### config.mk
export PLATFORM = asap7
export DESIGN_NAME = mem_ctrl
export DESIGN_NICKNAME = d
export VERILOG_FILES = /design/src/rtl/mem_ctrl.sv
export SDC_FILE = /design/constraint.sdc
export NUM_CORES = 2
export LEC_CHECK = 0
export BUFFER_PORTS_ARGS = -buffer_cell BUFx4_ASAP7_75t_R
export CORE_ASPECT_RATIO = 1.25
export CORE_MARGIN = 1
export CORE_UTILIZATION = 58
export CORNER = TC
export CTS_BUF_LIST = BUFx16f_ASAP7_75t_R
export DETAILED_ROUTE_END_ITERATION = 10
export GPL_ROUTABILITY_DRIVEN = 0
export GPL_TIMING_DRIVEN = 0
export PLACE_DENSITY = 0.77
export RECOVER_POWER = 25
export SLEW_MARGIN = 10
export SYNTH_ARGS = -nofsm -noshare
export SYNTH_HDL_FRONTEND = slang
export SYNTH_SLANG_ARGS = --single-unit
### constraint.sdc
# times in ps, capacitances in fF
create_clock -name clk_i -period 380 [get_ports clk_i]
set_clock_uncertainty 5 [all_clocks]
set_input_delay 19 -clock clk_i [delete_from_list [all_inputs] [get_ports clk_i]]
set_output_delay 19 -clock clk_i [all_outputs]
set_load 0.5 [all_outputs]
### src/rtl/mem_ctrl.sv
// Main-memory responder on the snoopy bus: returns a line after a fixed latency
// and absorbs written-back or flushed lines.
module mem_ctrl #(
  parameter int unsigned ADDR_SIZE       = 32,
  parameter int unsigned CACHE_LINE_SIZE = 128,
  parameter int unsigned MEM_LINES       = 16,
  parameter int unsigned MEM_LATENCY     = 4
) (
  input  logic                       clk_i,
  input  logic                       rst_i,
  input  logic                       bus_valid_i,
  input  logic [1:0]                 bus_msg_i,
  input  logic [ADDR_SIZE-1:0]       bus_addr_i,
  input  logic                       flush_i,
  input  logic [CACHE_LINE_SIZE-1:0] flush_data_i,
  output logic [CACHE_LINE_SIZE-1:0] data_o,
  output logic                       data_valid_o,
  output logic                       busy_o,
  output logic                       overrun_o
);

  localparam int unsigned OFFSET = $clog2(CACHE_LINE_SIZE / 8);
  localparam int unsigned IDX_W  = $clog2(MEM_LINES);
  localparam int unsigned CNT_W  = 4;
  localparam logic [1:0]  MSG_WB = 2'b11;

  typedef enum logic [1:0] {S_IDLE, S_WAIT, S_RESP} state_t;

  state_t                     state;
  state_t                     state_nxt;
  logic [CNT_W-1:0]           cnt;
  logic [CNT_W-1:0]           cnt_nxt;
  logic [IDX_W-1:0]           idx;
  logic [IDX_W-1:0]           cap_idx;
  logic [IDX_W-1:0]           cap_idx_nxt;
  logic [CACHE_LINE_SIZE-1:0] mem [MEM_LINES];
  logic                       rd_start;
  logic                       wr_en;
  logic                       data_valid_nxt;
  logic [CACHE_LINE_SIZE-1:0] data_nxt;
  logic                       unused_addr;

  // Bits above the index alias onto the same line; bits below select bytes.
  assign idx         = bus_addr_i[OFFSET +: IDX_W];
  assign unused_addr = ^bus_addr_i;

  // Only an idle controller accepts a transaction; anything else is an overrun.
  assign rd_start = bus_valid_i && (state == S_IDLE) && !bus_msg_i[1] && !flush_i;
  assign wr_en    = bus_valid_i && (state == S_IDLE) && (flush_i || (bus_msg_i == MSG_WB));
  assign busy_o   = (state != S_IDLE);

  always_ff @(posedge clk_i) begin
    if (rst_i) begin
      state <= S_IDLE;
    end else begin
      state <= state_nxt;
    end
  end

  always_comb begin
    state_nxt   = state;
    cnt_nxt     = cnt;
    cap_idx_nxt = cap_idx;
    case (state)
      S_IDLE: begin
        if (rd_start) begin
          cap_idx_nxt = idx;
          cnt_nxt     = CNT_W'(MEM_LATENCY - 1);
          state_nxt   = (MEM_LATENCY > 1) ? S_WAIT : S_RESP;
        end
      end
      S_WAIT: begin
        cnt_nxt = cnt - CNT_W'(1);
        if (cnt == CNT_W'(1)) begin
          state_nxt = S_RESP;
        end
      end
      S_RESP:  state_nxt = S_IDLE;
      default: state_nxt = S_IDLE;
    endcase
  end

  // Fill data is read from the array on the edge entering RESP, so earlier writes are seen.
  always_comb begin
    data_valid_nxt = (state_nxt == S_RESP);
    data_nxt       = '0;
    if (data_valid_nxt) begin
      data_nxt = mem[cap_idx_nxt];
    end
  end

  always_ff @(posedge clk_i) begin
    if (rst_i) begin
      cnt          <= '0;
      cap_idx      <= '0;
      data_o       <= '0;
      data_valid_o <= 1'b0;
      overrun_o    <= 1'b0;
      for (int i = 0; i < int'(MEM_LINES); i++) begin
        mem[i] <= '0;
      end
    end else begin
      cnt          <= cnt_nxt;
      cap_idx      <= cap_idx_nxt;
      data_o       <= data_nxt;
      data_valid_o <= data_valid_nxt;
      if (bus_valid_i && (state != S_IDLE)) begin
        overrun_o <= 1'b1;
      end
      if (wr_en) begin
        mem[idx] <= flush_data_i;
      end
    end
  end

endmodule

* Word-level counts from Yosys, hierarchy flattened
Memory sizes are Yosys's and may differ from the RTL's. A register that Yosys moved wholly into a read port is not among the register bits. Cells that the tools add are included.
Word-level totals: bits in writable memories 2048, bits in registers 12, logic and storage cells 42, memories kept 1, output and inout bits 131, bits of input ports 166
Cells by class: add/subtract/negate cells 1, equality and inequality tests 5, bitwise logic cells 1, reduce and logical (&&, ||, !) cells 14, muxes and demuxes 15
Memory list:
- mem | words 16, bits a word 128, rd ports 1, clocked after memory_dff 1, wr ports 16, line 36 | logic [CACHE_LINE_SIZE-1:0] mem [MEM_LINES];
Operator list (number):
- $mux W128 | 1
- $reduce_or A128 Y1 | 1
- $mux W4 | 4
- $pmux W4 S2 | 1
- $mux W1 | 6
- $logic_and A1 B1 Y1 | 5
- $eq A2 B2 Y1 const B | 2
- $eq A4 B1 Y1 const B | 1
- $mux W2 | 2
- $pmux W2 S2 | 1
- $reduce_bool A2 Y1 | 2
- $sub A4 B1 Y4 const B | 1
- $eq A2 B1 Y1 const B | 1
- $logic_not A1 Y1 | 2
- $logic_not A2 Y1 | 1
- $ne A2 B2 Y1 const B | 1
- $reduce_and A2 Y1 | 1
- $reduce_or A2 Y1 | 1
- $logic_or A1 B1 Y1 | 1
- $not A1 Y1 | 1

* Depth between registers and ports, before layout
depth after elaboration 9, gate-level depth with buffers 11, gate-level depth less buffers 6

* Worst setup path before layout
Ideal clock, no wire load.
path type register -> register, from reg state[1], to mem mem[12][6], setup slack 26.4 ps, arrival time 330.2 ps, period minus slack after synthesis 353.6 ps, library setup time 18.3 ps, data required time 356.7 ps, buffers on the path 4, cell stages (with the launch flop) 10, cells stage by stage DFFHQNx1 -> AND3x1 -> BUFx6f -> AND3x1 -> AND3x2 -> BUFx3 -> BUFx6f -> BUFx2 -> AO32x1 -> OA21x2
RTL lines:
- from (decl) | line 29 | state_t state;
- from (signal assigned) | line 56 | state <= state_nxt;
- to (decl) | line 36

==> results.cfg <==
[worst_setup_path]
cp.required_ps = 466
critPathMaxStageDelay_ps = 55
cp.arrival_ps = 516
cp-end-kind = register
worstPathCellList = BUFx6f > AND3x4 > BUFx6f > AND3x4 > AND3x2 > BUFx6f > NAND2x2 > BUFx16f > BUFx6f > BUFx12f > OAI21x1 > OA21x2
critPathTopFamily = buffers and inverters
cp_num_buf_inv = 6
cp-start-kind = register
crit_path_top_delay_cell = DFFHQNx1
crit_top_cell = BUFx6f
critPathMaxFanout = 8
critPathKind = register to register

[synth]
synthSimpleGateAreaFrac_pct = 4.53
synth_fa_ha_area_share_pct = 0
yosysWarnings = 1
ys_ff_latch = 2187
synth_nets = 11194
synth-xor-area-share_pct = 0.0208
avgSynthCellArea_um2 = 0.140
yosysSeqAreaShare_pct = 41.3
netlist_area_um2 = 1540
netlist_instances = 11028
synth_comb_area_leader = compound AO/OA/AOI/OAI gates
synth-compound-area-share_pct = 44.6
ys_types = 33

[min_path]
hp-class = input port to register

[cells_and_area]
antenna-diode-count = 0
layout_commonest_cell = DFFHQNx1
layout_common_cells = 2186 x DFFHQNx1, 2178 x OA21x2, 1462 x BUFx2
layout-drive-gt1-share_pct = 44.4
area_delta_synth_final_pct = 11.6
nets = 12276

[sta]
rsz0062_at_grt = yes
setup_viol = 2010
hold_viol = 0
finalCritPeriodShare_pct = 113
fmax_ghz = 2.33
layout_min_cycle_time_ps = 429
fin_ws_ps = -49.3
finalMaxSlewViolations = 0
worst_pin_slew_ps = 169
maxSlewHeadroom_pct = 47.2

[die]
die_w_um = 48.1
num_rows = 213
ios = 297
die_area_um2 = 2870
initial_core_util_pct = 58.2
die_h_um = 59.7
core-area_um2 = 2650

[cts]
clockBufferDepth = 3
htree_levels = 3
clkTransAtPathRegs_ps = 20
cts_buffers = 110
clock_latency_ps = 119
cts_tree = done
numClockSinks = 2187
clock-root-buffer = BUFx16f

[power_and_ir_drop]
power_leakage_uw = 1.91
peakVddDrop_mv = 5.94
p_total_uw = 13900
power-per-cell-area_nw_per_um2 = 8100

[drt]
wl_m2_um = 15500
wirelength_um = 60000
detail_route.first_pass.iterations = 8
via_per_inst = 10.4
detail-route-antenna-nets = 0
wl_per_cell_um = 4.71
vias = 131880
drt_iter0_drc = 3816
m3_length_um = 27500
post-route-drc-count = 0
route.m4.wl_um = 11400

[outcome]
status = finished, violations left
violations = setup timing

[grt]
overflow = 0
grt_pass1_vias = 110094
grt_util_all_layers_pct = 23.7
grt_pass1_wl_um = 79100
grt_max_degree = 27

[placed_design]
dp_hpwl_um = 42500
portBuffers = 266
post-place-ws_ps = -177

[run]
maxCapViolations = 0
-- cells by family after synthesis --
logic type / after synthesis
xor+xnor: 2
flops: 2187
simple gates: 787
buf+inv: 2223
compound gates: 5829
-- registers in the layout, summed over array words and instances, names as in the netlist --
name / count
data_o: 128
mem: 2048
overrun_o: 1
state: 2
cnt: 4
cap_idx: 4
-- worst reg2reg max path: cells and delay by family (launching register included) --
kind	cells	stage delay (ps)
buffers and inverters	6	187
AND/OR/NAND/NOR	4	128
flip-flops	1	55
AO/OA/AOI/OAI	2	33
-- layer usage --
metal	part of all wire [%]	up-vias	global-route usage [%]
M7	0.44	-	1.08
M5	8.3	229	12.6
M2	26	70835	44.2
M3	46	15398	45.6
M1	-	42725	-
M4	19	2645	13.6
M6	0.65	48	0.998
-- where the power goes --
part | total, µW | internal [µW] | switching, µW
Clock | 4940 | 2370 | 2570
Combinational | 1970 | 776 | 1190
Sequential | 7040 | 6970 | 69.7
Total | 13900 | 10100 | 3830
-- worst paths after layout --
path                         start           to  slack [ps]  depth (start not counted)
hold / removal    flush_data_i[72]  mem[12][72]          14                          6
setup reg to reg          state[0]  mem[11][99]         -49                         12
setup / recovery          state[0]  mem[11][99]         -49                         12
hold reg to reg         mem[12][0]   mem[12][0]          61                          2
-- synthesized netlist by cell type (all sizes together) --
cell type | n | area share [%]
AND4 | 1 | 0.0066
AO211 | 2 | 0.030
AO21 | 318 | 1.8
AO32 | 622 | 4.7
INV | 760 | 2.2
DFFHQN | 2187 | 41
BUF | 1463 | 7.4
NAND2 | 25 | 0.18
OAI21 | 1426 | 11
XOR2 | 2 | 0.021
OA211 | 311 | 2.4
NAND3 | 1 | 0.019
NOR2 | 7 | 0.043
OA21 | 2178 | 14
OR4 | 4 | 0.026
OR3 | 6 | 0.034
AOI21 | 3 | 0.023
OR2 | 3 | 0.017
AND2 | 14 | 0.079
AOI211 | 713 | 8.1
AND3 | 726 | 4.1
OA33 | 256 | 2.4
-- final cells by class --
cell class	count	area [µm²]
inverter	760	33.3
buffer	1459	143
fill	12833	927
sequential	2187	638
tap	533	15.5
timing repair buffer	973	85.9
clock buffer	127	40.7
clock inverter	77	6.42
multi-input combinational	6619	759
-- repair_timing --
| action | CTS | global route |
|---|---|---|
| hold buffers | 621 | 0 |
| setup buffers | 19 | 30 |
| endpoints found under the hold margin | 2054 | 0 |
| cloned | 19 | 19 |
| resized for setup | 747 | 378 |
| endpoints found under the setup margin | 2129 | 2101 |
| pin swaps | 14 | 33 |
-- stage by stage --
| stage | hold WS (ps) | cell area, µm² | cells | TNS (ps) | util (%) |
|---|---|---|---|---|---|
| floorplan | 24.8 | 1540 | 11028 | 0 | - |
| global placement | 54.8 | 1590 | 11827 | -84826 | 59.9 |
| detailed placement | 55.1 | 1590 | 11827 | -89165 | 59.9 |
| CTS | 0.0808 | 1700 | 12689 | -27446 | 64.3 |
| global route | 9.97 | 1720 | 12735 | -36508 | 65.0 |
| finish | 13.6 | 1720 | 12735 | -37308 | 65.0 |
(Power assumes the default switching activity.)
